===== src/rtl/decode_stage_pkg.sv =====
// Shared types and the pure decode function for the ULM decode stage.
// Optional feature: DECODER_BUS_WIDE_EN adds the WORD/LONG/QUAD bus moves
// (opcodes 22-27). Without it those opcodes decode as illegal.
package decode_stage_pkg;

    localparam int IR_W_DEF   = 32;
    localparam int DATA_W_DEF = 64;
    localparam int REG_W_DEF  = 4;
    localparam int JMP_W_DEF  = 24;

    localparam logic [7:0] OP_HALT_IMM = 8'h01, OP_HALT_REG = 8'h02, OP_JNZ    = 8'h03, OP_JZ     = 8'h04;
    localparam logic [7:0] OP_JMP      = 8'h05, OP_JB       = 8'h06, OP_JMP_FR = 8'h07, OP_JAE    = 8'h08;
    localparam logic [7:0] OP_LDZWQ    = 8'h10, OP_ADDQ_R   = 8'h11, OP_ADDQ_I = 8'h12, OP_SUBQ_R = 8'h13;
    localparam logic [7:0] OP_SUBQ_I   = 8'h14, OP_LDSWQ    = 8'h15;
    localparam logic [7:0] OP_MOVZBQ   = 8'h20, OP_MOVB     = 8'h21, OP_MOVZWQ = 8'h22, OP_MOVW   = 8'h23;
    localparam logic [7:0] OP_MOVZLQ   = 8'h24, OP_MOVL     = 8'h25, OP_MOVQ_LD = 8'h26, OP_MOVQ_ST = 8'h27;
    localparam logic [7:0] OP_PUTC_R   = 8'h30, OP_PUTC_I   = 8'h31, OP_GETC   = 8'h32;

    typedef enum logic [2:0] {UNIT_NONE, UNIT_CU, UNIT_ALU, UNIT_BUS, UNIT_IO} unit_e;
    typedef enum logic [1:0] {CU_NOP, CU_HALT, CU_REL_JMP, CU_ABS_JMP}         cu_op_e;
    typedef enum logic [1:0] {ALU_NOP, ALU_ADD, ALU_SUB}                       alu_op_e;
    typedef enum logic [1:0] {BUS_NOP, BUS_FETCH, BUS_STORE}                   bus_op_e;
    typedef enum logic [1:0] {IO_NOP, IO_PUTC, IO_GETC}                        io_op_e;
    typedef enum logic [1:0] {RAM_BYTE, RAM_WORD, RAM_LONG, RAM_QUAD}          ram_size_e;
    typedef enum logic       {A_SEL_REG, A_SEL_IMM}                            a_sel_e;

    typedef struct packed {
        unit_e                  unit;
        cu_op_e                 cu_op;
        alu_op_e                alu_op;
        bus_op_e                bus_op;
        io_op_e                 io_op;
        logic [REG_W_DEF-1:0]   reg_s;
        logic [REG_W_DEF-1:0]   reg_b;
        logic [REG_W_DEF-1:0]   reg_a;
        logic [DATA_W_DEF-1:0]  imm;
        ram_size_e              size;
        a_sel_e                 a_sel;
        logic [JMP_W_DEF-1:0]   jmp_offset;
        logic                   illegal;
    } dec_bundle_t;

    // All-zero bundle: every unit idle, no registers, no immediate.
    localparam dec_bundle_t DEC_NOP = '0;

    // Opcodes whose outcome depends on zf/cf and therefore must wait for settled flags.
    function automatic logic is_flag_jump(input logic [7:0] op);
        return op inside {OP_JNZ, OP_JZ, OP_JB, OP_JAE};
    endfunction

    // Memory moves: odd opcodes store, even opcodes fetch; the offset is a 17-bit non-negative value.
    function automatic dec_bundle_t bus_fields(input logic [IR_W_DEF-1:0] ir, input ram_size_e size);
        dec_bundle_t d;
        d            = DEC_NOP;
        d.unit       = UNIT_BUS;
        d.bus_op     = ir[IR_W_DEF-8] ? BUS_STORE : BUS_FETCH;
        d.reg_s      = ir[23:20];
        d.reg_b      = ir[19:16];
        d.imm        = DATA_W_DEF'({1'b0, ir[15:0]});
        d.a_sel      = A_SEL_IMM;
        d.size       = size;
        return d;
    endfunction

    function automatic dec_bundle_t decode(input logic [IR_W_DEF-1:0] ir, input logic zf, input logic cf);
        dec_bundle_t d;
        logic [7:0]  op;
        logic        taken;
        op    = ir[IR_W_DEF-1 -: 8];
        taken = 1'b1;
        d     = DEC_NOP;
        case (op)
            OP_HALT_IMM: begin
                d.unit  = UNIT_CU;
                d.cu_op = CU_HALT;
                d.imm   = DATA_W_DEF'(ir[23:16]);
                d.a_sel = A_SEL_IMM;
            end
            OP_HALT_REG: begin
                d.unit  = UNIT_CU;
                d.cu_op = CU_HALT;
                d.reg_s = ir[23:20];
            end
            OP_JNZ, OP_JZ, OP_JMP, OP_JB, OP_JAE: begin
                case (op)
                    OP_JNZ:  taken = !zf;
                    OP_JZ:   taken = zf;
                    OP_JB:   taken = cf;
                    OP_JAE:  taken = !cf;
                    default: taken = 1'b1;
                endcase
                d.unit       = UNIT_CU;
                d.cu_op      = taken ? CU_REL_JMP : CU_NOP;
                d.jmp_offset = ir[JMP_W_DEF-1:0];
            end
            OP_JMP_FR: begin
                d.unit  = UNIT_CU;
                d.cu_op = CU_ABS_JMP;
                d.reg_s = ir[23:20];
                d.reg_b = ir[19:16];
            end
            OP_LDZWQ, OP_LDSWQ: begin
                d.unit   = UNIT_ALU;
                d.alu_op = ALU_ADD;
                d.reg_s  = ir[23:20];
                d.imm    = (op == OP_LDSWQ) ? DATA_W_DEF'($signed(ir[19:0])) : DATA_W_DEF'(ir[19:0]);
                d.a_sel  = A_SEL_IMM;
            end
            OP_ADDQ_R, OP_SUBQ_R: begin
                d.unit   = UNIT_ALU;
                d.alu_op = (op == OP_SUBQ_R) ? ALU_SUB : ALU_ADD;
                d.reg_s  = ir[23:20];
                d.reg_b  = ir[19:16];
                d.reg_a  = ir[15:12];
            end
            OP_ADDQ_I, OP_SUBQ_I: begin
                d.unit   = UNIT_ALU;
                d.alu_op = (op == OP_SUBQ_I) ? ALU_SUB : ALU_ADD;
                d.reg_s  = ir[23:20];
                d.reg_b  = ir[19:16];
                d.imm    = DATA_W_DEF'(ir[15:0]);
                d.a_sel  = A_SEL_IMM;
            end
            OP_MOVZBQ, OP_MOVB:     d = bus_fields(ir, RAM_BYTE);
`ifdef DECODER_BUS_WIDE_EN
            OP_MOVZWQ, OP_MOVW:     d = bus_fields(ir, RAM_WORD);
            OP_MOVZLQ, OP_MOVL:     d = bus_fields(ir, RAM_LONG);
            OP_MOVQ_LD, OP_MOVQ_ST: d = bus_fields(ir, RAM_QUAD);
`endif
            OP_PUTC_R: begin
                d.unit  = UNIT_IO;
                d.io_op = IO_PUTC;
                d.reg_s = ir[23:20];
            end
            OP_PUTC_I: begin
                d.unit  = UNIT_IO;
                d.io_op = IO_PUTC;
                d.imm   = DATA_W_DEF'(ir[23:16]);
                d.a_sel = A_SEL_IMM;
            end
            OP_GETC: begin
                d.unit  = UNIT_IO;
                d.io_op = IO_GETC;
                d.reg_s = ir[23:20];
            end
            default: d.illegal = 1'b1;
        endcase
        return d;
    endfunction

endpackage


===== src/rtl/decode_stage_skid_buf.sv =====
// Generic two-entry valid/ready skid buffer. The main entry drives the output;
// the skid entry catches one word when the consumer stalls, so in_ready depends
// only on skid occupancy and throughput stays at one word per cycle.
module decode_skid_buf #(
    parameter int W = 8
) (
    input  logic         clk,
    input  logic         rst,
    input  logic         in_valid,
    output logic         in_ready,
    input  logic [W-1:0] in_data,
    output logic         out_valid,
    input  logic         out_ready,
    output logic [W-1:0] out_data
);

    logic         main_valid_q, main_valid_d, skid_valid_q, skid_valid_d;
    logic [W-1:0] main_data_q, main_data_d, skid_data_q, skid_data_d;
    logic         accept, main_free;

    // Refill main from skid first, then from the input; park in skid only while main is held.
    always_comb begin
        // NOTE: every output of this block gets a default first, so no path can infer a latch.
        main_valid_d = main_valid_q;
        main_data_d  = main_data_q;
        skid_valid_d = skid_valid_q;
        skid_data_d  = skid_data_q;
        accept       = in_valid && !skid_valid_q;
        main_free    = !main_valid_q || out_ready;
        if (main_free) begin
            if (skid_valid_q) begin
                main_valid_d = 1'b1;
                main_data_d  = skid_data_q;
                skid_valid_d = 1'b0;
            end else begin
                main_valid_d = accept;
                if (accept) main_data_d = in_data;
            end
        end else if (accept) begin
            skid_valid_d = 1'b1;
            skid_data_d  = in_data;
        end
    end

    // State register; synchronous reset flushes both entries.
    always_ff @(posedge clk) begin
        // NOTE: sequential state uses non-blocking assignments so every flop samples pre-edge values.
        if (rst) begin
            main_valid_q <= 1'b0;
            skid_valid_q <= 1'b0;
            // NOTE: data registers are reset too, because the idle output must read as an all-zero word.
            main_data_q  <= '0;
            skid_data_q  <= '0;
        end else begin
            main_valid_q <= main_valid_d;
            skid_valid_q <= skid_valid_d;
            main_data_q  <= main_data_d;
            skid_data_q  <= skid_data_d;
        end
    end

    assign in_ready  = !skid_valid_q;
    assign out_valid = main_valid_q;
    assign out_data  = main_data_q;

endmodule


===== src/rtl/decode_stage.sv =====
// ULM decode stage: decodes one instruction word per cycle into a dec_bundle_t,
// stalls flag-dependent jumps while flags are in flight, and records illegal
// opcodes. Wide bus moves are enabled by defining DECODER_BUS_WIDE_EN.
module decode_stage
    import decode_stage_pkg::*;
#(
    parameter int IR_W   = 32,
    parameter int DATA_W = 64,
    parameter int REG_W  = 4,
    parameter int JMP_W  = 24
) (
    input  logic            clk,
    input  logic            rst,
    input  logic            in_valid,
    output logic            in_ready,
    input  logic [IR_W-1:0] in_ir,
    input  logic            zf,
    input  logic            cf,
    input  logic            flags_busy,
    output logic            out_valid,
    input  logic            out_ready,
    output dec_bundle_t     out_dec,
    output logic            illegal_seen
);

    if (IR_W != IR_W_DEF || DATA_W != DATA_W_DEF || REG_W != REG_W_DEF || JMP_W != JMP_W_DEF) begin : g_width_mismatch
        $error("decode_stage parameters must match the decode_stage_pkg bundle widths");
    end

    logic        hazard, buf_in_ready, accept;
    logic        illegal_seen_d, illegal_seen_q;
    dec_bundle_t dec_bundle;

    // Hazard stall, combinational decode of the presented word, sticky illegal tracking.
    always_comb begin
        hazard         = flags_busy && is_flag_jump(in_ir[IR_W-1 -: 8]);
        in_ready       = buf_in_ready && !hazard;
        accept         = in_valid && in_ready;
        dec_bundle     = decode(in_ir, zf, cf);
        illegal_seen_d = illegal_seen_q || (accept && dec_bundle.illegal);
    end

    // Sticky illegal-opcode flag, cleared only by reset.
    always_ff @(posedge clk) begin
        if (rst) illegal_seen_q <= 1'b0;
        else     illegal_seen_q <= illegal_seen_d;
    end

    decode_skid_buf #(.W($bits(dec_bundle_t))) u_skid (
        .clk       (clk),
        .rst       (rst),
        .in_valid  (in_valid && !hazard),
        .in_ready  (buf_in_ready),
        .in_data   (dec_bundle),
        .out_valid (out_valid),
        .out_ready (out_ready),
        .out_data  (out_dec)
    );

    assign illegal_seen = illegal_seen_q;

endmodule


===== config.mk =====
export PLATFORM = asap7
export DESIGN_NAME = decode_stage
export DESIGN_NICKNAME = d
export VERILOG_FILES = /design/src/rtl/decode_stage_pkg.sv /design/src/rtl/decode_stage_skid_buf.sv /design/src/rtl/decode_stage.sv
export SDC_FILE = /design/constraint.sdc
export NUM_CORES = 1
export LEC_CHECK = 0
export BUFFER_PORTS_ARGS = -buffer_cell BUFx2_ASAP7_75t_R
export CAP_MARGIN = 10
export CORE_MARGIN = 0.5
export CORE_UTILIZATION = 57
export CORNER = BC
export CTS_CLUSTER_SIZE = 30
export DETAILED_ROUTE_END_ITERATION = 8
export PLACE_DENSITY_LB_ADDON = 0.12
export SETUP_SLACK_MARGIN = 50.0
export SLEW_MARGIN = 40
export SYNTH_ARGS = -nofsm -noshare
export SYNTH_HDL_FRONTEND = slang
export SYNTH_SLANG_ARGS = --single-unit

===== constraint.sdc =====
# times in ps, capacitances in fF
create_clock -name clk -period 275 [get_ports clk]
set_input_delay 55 -clock clk [delete_from_list [all_inputs] [get_ports clk]]
set_output_delay 55 -clock clk [all_outputs]
set_load 5 [all_outputs]

# Word level (Yosys, flattened, before mapping)

Cells that the tools add are included.

Register bits after elaboration: 231
Input bits: 39
Output and inout port bits: 118
Word-level logic and storage cells: 81

Equal/unequal tests: 19
Multiplexer cells: 22
Bitwise gates (word level): 1
Reductions and logical operators: 34

Operators by type and width:

| operator                                                         | count |
|---|---|
| 115-bit two-way mux                                              | 2 |
| 64-bit case mux with 3 select lines                              | 1 |
| 64-bit two-way mux                                               | 1 |
| 8-bit by 5-bit == test with 1-bit output (second input constant) | 6 |
| 8-bit by 6-bit == test with 1-bit output (second input constant) | 5 |
| 8-bit by 3-bit == test with 1-bit output (second input constant) | 4 |
| 24-bit two-way mux                                               | 1 |
| 19-bit OR reduction                                              | 1 |
| 8-bit by 2-bit == test with 1-bit output (second input constant) | 2 |
| 2-bit OR reduction                                               | 8 |
| 8-bit OR reduction                                               | 2 |
| 4-bit two-way mux                                                | 3 |
| 2-bit case mux with 3 select lines                               | 2 |
| 3-bit case mux with 4 select lines                               | 1 |
| 12-bit OR reduction                                              | 1 |
| 2-bit two-way mux                                                | 5 |
| 8-bit by 1-bit == test with 1-bit output (second input constant) | 1 |
| 8-bit by 4-bit == test with 1-bit output (second input constant) | 1 |
| 7-bit OR reduction                                               | 1 |
| 1-bit logical AND                                                | 6 |
| 6-bit OR reduction                                               | 1 |
| 1-bit zero test                                                  | 5 |
| 5-bit OR reduction                                               | 1 |
| 1-bit two-way mux                                                | 4 |
| 9 further kinds                                                  | 11 |

# Longest topological paths before layout

Gate-level depths: netlist of run 1.

Depth after elaboration: 8
Mapped depth: 9
Depth with buffers taken out: 6

# Hierarchy

A second synthesis of run 1 with hierarchy kept.

Cell total of the unflattened synthesis: 1304
Area total of the unflattened synthesis: 166.125 um2

By module, submodules not included:

| module          | times used | cells each | area an instance (um2) | sequential area each (um2) |
|---|---|---|---|---|
| decode_skid_buf | 1          | 1150       | 150.334                | 67.651 |
| decode_stage    | 1          | 154        | 15.790                 | 0.292 |

# Least setup slack after synthesis of run 1

Ideal clock, no wire load.

Kind: input to register
Start point: input port in_ir[29]
End point: register u_skid.main_data_q[25] (netlist: u_skid.out_data[25])
Library setup time: 15.3 ps
Arrival time: 241.5 ps
Data required time: 259.7 ps
Path slack: 18.2 ps
Cell stages on the path: 8
Buffers on the path: 3
Path through: BUFx6f OR4x2 OR5x1 AO21x2 NAND3x2 BUFx12f BUFx6f AO32x2

Cells in the longest elaborated chain, start to end: 8
Elaborated cells on any way between the ends: 23
Those cells by class: 12 x eq/ne; 3 x mux; 8 x reduce/logical

Ends and longest elaborated chain:

| what                                                                   | line                        | RTL |
|---|---|---|
| start: declaration                                                     | decode_stage.sv:16          | `input logic [IR_W-1:0] in_ir,` |
| 8-bit by 2-bit == test with 1-bit output, or another cell as far along | n/a                         |  |
| 4-bit nonzero test                                                     | decode_stage_pkg.sv:48      | `return op inside {OP_JNZ, OP_JZ, OP_JB, OP_JAE};` |
| 1-bit logical AND                                                      | decode_stage.sv:36          | `hazard = flags_busy && is_flag_jump(in_ir[IR_W-1 -: 8]);` |
| 1-bit zero test                                                        | decode_stage.sv:52          | `.in_valid (in_valid && !hazard),` |
| 1-bit logical AND                                                      | decode_stage.sv:52          |  |
| 1-bit logical AND                                                      | decode_stage_skid_buf.sv:28 | `accept = in_valid && !skid_valid_q;` |
| 2-bit nonzero test (no line)                                           | n/a                         |  |
| 2-bit AND reduction (no line)                                          | n/a                         |  |
| end signal: assignment                                                 | decode_stage_skid_buf.sv:57 | `main_data_q <= main_data_d;` |
| end: declaration                                                       | decode_stage_skid_buf.sv:18 | `logic [W-1:0] main_data_q, main_data_d, skid_data_q, skid_data_d;` |

Parallel ways exist; a longest one is shown, timed or not. The select of a mux whose other input is x is not followed.
A chain may end at the register's enable or synchronous reset.

# Final worst setup path of run 1

Start point: input port in_ir[25]
End point: output port in_ready

Cells in the longest elaborated chain, start to end: 5
Elaborated cells on any way between the ends: 8
Those cells by class: 4 x eq/ne; 4 x reduce/logical

Ends and longest elaborated chain:

| what                                                                   | line                   | RTL |
|---|---|---|
| 8-bit by 2-bit == test with 1-bit output, or another cell as far along | n/a                    |  |
| 4-bit nonzero test *                                                   | decode_stage_pkg.sv:48 |  |
| 1-bit logical AND *                                                    | decode_stage.sv:36     |  |
| 1-bit zero test *                                                      | decode_stage.sv:37     | `in_ready = buf_in_ready && !hazard;` |
| 1-bit logical AND *                                                    | decode_stage.sv:37     |  |
| end: declaration                                                       | decode_stage.sv:15     | `output logic in_ready,` |

Mark *: on every way between the ends. The rest lies on a longest branch, timed or not.

==> flow_summary.yaml, run 1 <==
run_status:
  run_status: "complete, no violations"
placement:
  dpl.cell_count: 1022
  io_buffers: 154
  place_congestion: 0.589
  hpwlAfterDp_um: 1590
  place_ws_ps: 6.63
detailed_routing:
  routed_wl_um: 2380
  vias: 8349
  drc: 0
  via_per_inst: 7.81
  dr.pass1.iters: 4
  drtAntennaViolNets: 0
  wl_per_cell_um: 2.23
  drt_iter0_markers: 337
cts:
  cts_max_level: 4
  cts_hold_buf: 0
  clk_pin_slew_ps: 12
  clockBufferDepth: 2
  clock_latency_ps: 62
  cts_buffers: 17
  cts_num_sinks: 143
  cts_tree: "built"
  clockRootBuffer: "BUFx4"
setup_path:
  cp_max_fo: 10
  critPathSlowestCell: "OA31x2"
  crit_type: "input pin to primary output"
  crit_start: "in_ir[25]"
  critical_path_buf_inv_count: 3
  critPathTopFamily: "buffers and inverters"
  required_ps: 220
  crit_chain: "BUFx4f, NOR3x1, AND2x2, OA31x2, BUFx6f, AOI21x1, BUFx3"
  cp.arrival_ps: 169
  endpoint_kind: "primary output"
  startpoint_type: "input pin"
  r2r_setup_slack_ps: 57
  r2r-start: "u_skid.skid_valid_q$_SDFFE_PP0P_"
  cpPeakStageDelay_ps: 24
die:
  ios: 157
  dieWidth_um: 14.8
  start_util_pct: 57.6
  coreArea_um2: 190
  die-area_um2: 220
  die_h_um: 14.8
  rows: 51
timing:
  rsz0062_at_grt: "true"
  tightestPinTransition_ps: 142
  fmax_mhz: 4460
  holdWs_ps: 12.1
  final.setup.worst_slack_ps: 50.8
  finalSetupViolCount: 0
  fin_crit_sh_pct: 81.5
  finClkSkew_ps: 4.43
  slew_viol_final: 0
  min_period_ps: 224
  hold_viol: 0
  max-slew-margin-rel_pct: 55.7
  tns_ps: 0
synthesis:
  synth_most_common_cell: "DFFHQNx1"
  ys_top_cells_by_count: "DFFHQNx1 (143), INVx1 (132), OA211x2 (107), BUFx2 (98), NAND2x1 (59)"
  synthArstFlopShare_pct: 0
  synth_top_area_share_pct: 38.2
  yosysWarnings: 1
  syn_avg_cell_area_um2: 0.129
  syn_area_um2: 109
  yosysSeqAreaShare_pct: 38.2
  yosysTopAreaCell: "DFFHQNx1"
  ys_types: 37
  syn_inst: 846
  synth_seq_cells: 143
  synth_area_leaders: "DFFHQNx1 (38%), OA211x2 (11%), BUFx2 (6.5%)"
  ys.flop_type: "DFFHQNx1"
finish:
  nNetsFinal: 994
  drive_gt1_share_pct: 43.0
  syn_to_final_growth_pct: 16.5
  n_antenna_cell: 0
  final_cells: 1069
worst_hold_path:
  min-delay-start: "in_ir[10]"
  hp-class: "input pin to flip-flop"
global_routing:
  grt_pass1_vias: 7591
  grt_overflow: 0
  grt_pass1_wl_um: 3750
  grt.total_usage_pct: 13.0
  grt_max_degree: 60
power:
  peakVddDrop_v: 0.00648
  power.density_nw_per_um2: 17700
  leakage_uw: 0.0797
job:
  maxCapViolations: 0
-- cells by family (layout without fill, tap and decap cells) --
kind of cell | Yosys count | count (layout) | synth area share [%]
simple gates | 169 | 169 | 14.4
buf+inv | 250 | 370 | 14.8
flops | 143 | 143 | 38.2
other cells | 1 | 2 | 0.0401
compound gates | 281 | 281 | 32.3
xor+xnor | 2 | 2 | 0.294
-- what timing repair did --
action                     4_1_cts  5_1_grt
resized for setup               35       36
setup buffers                   12        3
gates cloned                     0        1
setup endpoints to repair       45       55
pin swaps                        5        3
-- final timing paths --
| check | endpoint | cells past startpoint |
|---|---|---|
| max reg2reg | u_skid.out_data[99]$_SDFFE_PP0P_ | 7 |
| max | in_ready | 7 |
| min | u_skid.out_data[11]$_SDFFE_PP0P_ | 3 |
| min reg2reg | u_skid.skid_data_q[106]$_SDFFE_PP0P_ | 1 |
-- flip-flops by register name, indices dropped and copies added, names as in the netlist --
| register | count |
|---|---|
| u_skid.out_data | 70 |
| u_skid.skid_data_q | 70 |
| illegal_seen | 1 |
| u_skid.out_valid | 1 |
| u_skid.skid_valid_q | 1 |
-- metrics by stage --
step	cell area, µm²	total power [µW]	util (%)
floorplan	110	1190	-
global placement	117	1250	61.8
detailed placement	117	1250	61.8
CTS	126	2240	66.5
global route	127	2290	67.1
finish	127	2250	67.1
-- per-layer routing --
layer  share of wire [%]  track usage [%]  wire length (µm)  up-vias
M7                     0                0                 0        -
M6                     0                0                 0        0
M5                   3.4             3.74                81        0
M4                   8.3             2.95               197      142
M3                    53             27.6              1250      590
M2                    36             28.5               851     4487
M1                     -                -                 -     3130
-- where the power goes --
group / total, µW / internal (µW) / switching, µW
Clock: 999 / 673 / 325
Combinational: 384 / 159 / 225
Sequential: 865 / 842 / 23.0
Total: 2250 / 1670 / 573
-- final cells by class --
cell class,count,area (µm²)
Tie cell,2,0.0875
Sequential cell,143,41.7
Fill cell,1002,62.4
Tap cell,102,2.97
Clock buffer,29,6.52
Inverter,132,5.88
Timing Repair Buffer,207,18.1
Clock inverter,2,0.190
Multi-Input combinational cell,452,51.8
-- worst register-to-register path: stages, from the launching register on --
cell      delay, ps
DFFHQNx2         47
INVx2            11
OR4x1            24
AO21x2           25
AND3x2           34
BUFx6f           34
OA21x2           25
OA21x2           12
-- cells in the final DEF (no fill, tap or decap), types with 3 or more instances in the layout --
cell / instances
DFFHQNx1: 142
INVx1: 126
BUFx2: 125
OA211x2: 107
NAND2x1: 59
BUFx3: 58
AO21x1: 49
AOI211x1: 31
AO221x1: 23
NOR2x1: 22
AND2x2: 21
BUFx6f: 20
OR3x1: 18
OA21x2: 18
BUFx10: 18
AOI221x1: 16
AO22x1: 10
AO32x1: 10
AND3x1: 9
AND4x1: 8
OR2x2: 7
AOI21x1: 6
INVx2: 5
OR5x1: 5
OR4x1: 5
BUFx24: 5
BUFx4f: 5
AND2x4: 4
AND5x1: 4
OAI21x1: 4
AO21x2: 3
(Power assumes the default switching activity.)
==> inputs of run 2 (changes only) <==
--- a/config.mk
+++ b/config.mk
@@ -8,7 +8,7 @@
 export BUFFER_PORTS_ARGS = -buffer_cell BUFx2_ASAP7_75t_R
 export CAP_MARGIN = 10
 export CORE_MARGIN = 0.5
-export CORE_UTILIZATION = 57
+export CORE_UTILIZATION = 51
 export CORNER = BC
 export CTS_CLUSTER_SIZE = 30
 export DETAILED_ROUTE_END_ITERATION = 8
==> constraint.sdc (replaced) <==
# times in ps, capacitances in fF
create_clock -name clk -period 190 [get_ports clk]
set_input_delay 38 -clock clk [delete_from_list [all_inputs] [get_ports clk]]
set_output_delay 38 -clock clk [all_outputs]
set_load 5 [all_outputs]
==> flow_summary.yaml, run 2 (synthesis gave the netlist of run 1 again) <==
setup_path:
  worstReg2RegEnd: "u_skid.out_data[16]$_SDFFE_PP0P_"
  crit_cells: 7
  crit_type: "flip-flop to flip-flop"
  cpPeakStageDelay_ps: 47
  crit_start: "u_skid.skid_valid_q$_SDFFE_PP0P_"
  critical_path_buf_inv_count: 2
  cp.arrival_ps: 265
  critPathTopFamily: "compound AO/OA/AOI/OAI gates"
  endpoint_kind: "flip-flop"
  cp_max_fo: 27
  endpoint: "u_skid.out_data[16]$_SDFFE_PP0P_"
  crit_chain: "INVx4, OR4x1, AO21x2, NAND3x2, BUFx12f, AOI221x1, AOI211x1"
  rr_worst_depth: 7
  r2r_setup_slack_ps: -27
  critPathSlowestCell: "DFFHQNx2"
  required_ps: 237
  startpoint_type: "flip-flop"
  r2r-start: "u_skid.skid_valid_q$_SDFFE_PP0P_"
job:
  maxCapViolations: 0
timing:
  fmax_mhz: 4600
  finClkSkew_ps: 6.67
  min_period_ps: 217
  rsz0062_at_grt: "true"
  final.setup.worst_slack_ps: -27.4
  slew_viol_final: 0
  fin_crit_sh_pct: 114
  hold_viol: 0
  max-slew-margin-rel_pct: 77.9
  tightestPinTransition_ps: 70.8
  holdWs_ps: 5.63
  finalSetupViolCount: 183
  tns_ps: -2711
power:
  p_seq_share_pct: 40.4
  leakage_uw: 0.0918
  p_sw_share_pct: 28.4
  power.density_nw_per_um2: 22400
  p_sw_uw: 880
  pwr-share-comb_pct: 21.6
  total_power_uw: 3090
  p_int_uw: 2210
  peakVddDrop_v: 0.00768
  pwr-share-clk_pct: 38.0
detailed_routing:
  drt_iter0_markers: 201
  wl_per_cell_um: 2.12
  drc: 0
  routed_wl_um: 2510
  drtAntennaViolNets: 0
  via_per_inst: 7.35
  dr.pass1.iters: 4
  vias: 8723
die:
  die-area_um2: 244
  die_h_um: 15.6
  coreArea_um2: 213
  dieWidth_um: 15.6
  start_util_pct: 51.4
  ios: 157
  rows: 54
run_status:
  violations: "negative setup slack"
  run_status: "finished with violations"
worst_hold_path:
  hp-class: "input pin to flip-flop"
cts:
  clk_pin_slew_ps: 12
  clockRootBuffer: "BUFx4"
  clockBufferDepth: 2
  cts_buffers: 17
  cts_num_sinks: 143
  cts_max_level: 4
  cts_tree: "built"
  clock_latency_ps: 64
global_routing:
  grt_pass1_wl_um: 3840
  grt_pass1_vias: 7912
  grt.total_usage_pct: 12.2
  grt_overflow: 0
  grt_max_degree: 32
finish:
  final_cell_mix: "BUFx3 (211), DFFHQNx1 (141), INVx1 (127)"
  fillers: 1142
  layout_commonest_cell: "BUFx3"
  syn_to_final_growth_pct: 26.2
  nNetsFinal: 1104
  n_antenna_cell: 0
  drive_gt1_share_pct: 49.0
placement:
  io_buffers: 154
  hpwlAfterDp_um: 1700
  place_congestion: 0.554
-- run 2: cell types whose count changed in the layout (fill, tap and decap cells not counted), sizes merged --
cell | before | now
INV | 134 | 145
BUF | 236 | 336
-- run 2: worst min-delay path by stage --
stage | to | depth (start not counted) | startpoint
final | u_skid.skid_data_q[111]$_SDFFE_PP0P_ | 3 | rst
after global routing | u_skid.out_data[93]$_SDFFE_PP0P_ | 3 | rst
after global placement | u_skid.skid_data_q[106]$_SDFFE_PP0P_ | 1 | u_skid.skid_data_q[106]$_SDFFE_PP0P_
after CTS | u_skid.skid_data_q[99]$_SDFFE_PP0P_ | 2 | in_ir[19]
after detailed placement | u_skid.out_data[114]$_SDFFE_PP0P_ | 1 | u_skid.out_data[114]$_SDFFE_PP0P_
after floorplan | u_skid.skid_data_q[106]$_SDFFE_PP0P_ | 1 | u_skid.skid_data_q[106]$_SDFFE_PP0P_
-- run 2: power groups by stage --
stage	Clock, µW	Combinational (µW)	Sequential (µW)
3_5_place_dp	0	552	1290
6_report	1180	668	1250
2_1_floorplan	0	441	1280
3_3_place_gp	0	547	1290
5_1_grt	1210	691	1250
4_1_cts	1180	594	1250
-- run 2: area by class of cell --
cell class / instances / area, µm² / share of cell area, %
multi-input combinational: 452 / 51.8 / 37.6
sequential: 143 / 41.7 / 30.3
timing repair buffer: 313 / 29.4 / 21.3
inverter: 132 / 5.96 / 4.33
clock buffer: 23 / 4.46 / 3.24
tap: 108 / 3.15 / 2.28
clock inverter: 9 / 0.860 / 0.624
timing repair inverter: 4 / 0.452 / 0.328
tie: 2 / 0.0875 / 0.0635
-- run 2: what timing repair did --
item,CTS,global route
gates cloned,5,3
setup buffers,8,48
endpoints found under the hold margin,17,2
hold buffers,15,2
pin swaps,2,13
setup endpoints to repair,258,259
gates resized for setup,105,92
-- run 2: through the flow --
| stage | area, µm² | util [%] | setup WS [ps] | std cells |
|---|---|---|---|---|
| floorplan | 110 | - | -43.5 | 847 |
| global placement | 122 | 57.2 | -51.8 | 1073 |
| detailed placement | 122 | 57.2 | -54.8 | 1073 |
| CTS | 131 | 61.7 | -12.4 | 1133 |
| global route | 138 | 64.8 | -28.7 | 1186 |
| finish | 138 | 64.8 | -27.4 | 1186 |
-- run 2: worst min-delay path, stage by stage --
cell and delay [ps]:
BUFx2 13, BUFx6f 19, AOI211x1 9
-- run 2: layer usage --
layer,GRT usage (%),up-vias,wire length [µm]
M5,3.23,0,68
M1,-,3351,-
M2,26.6,4704,897
M3,26.0,560,1320
M7,0,-,0
M6,0,0,0
M4,3.09,108,231
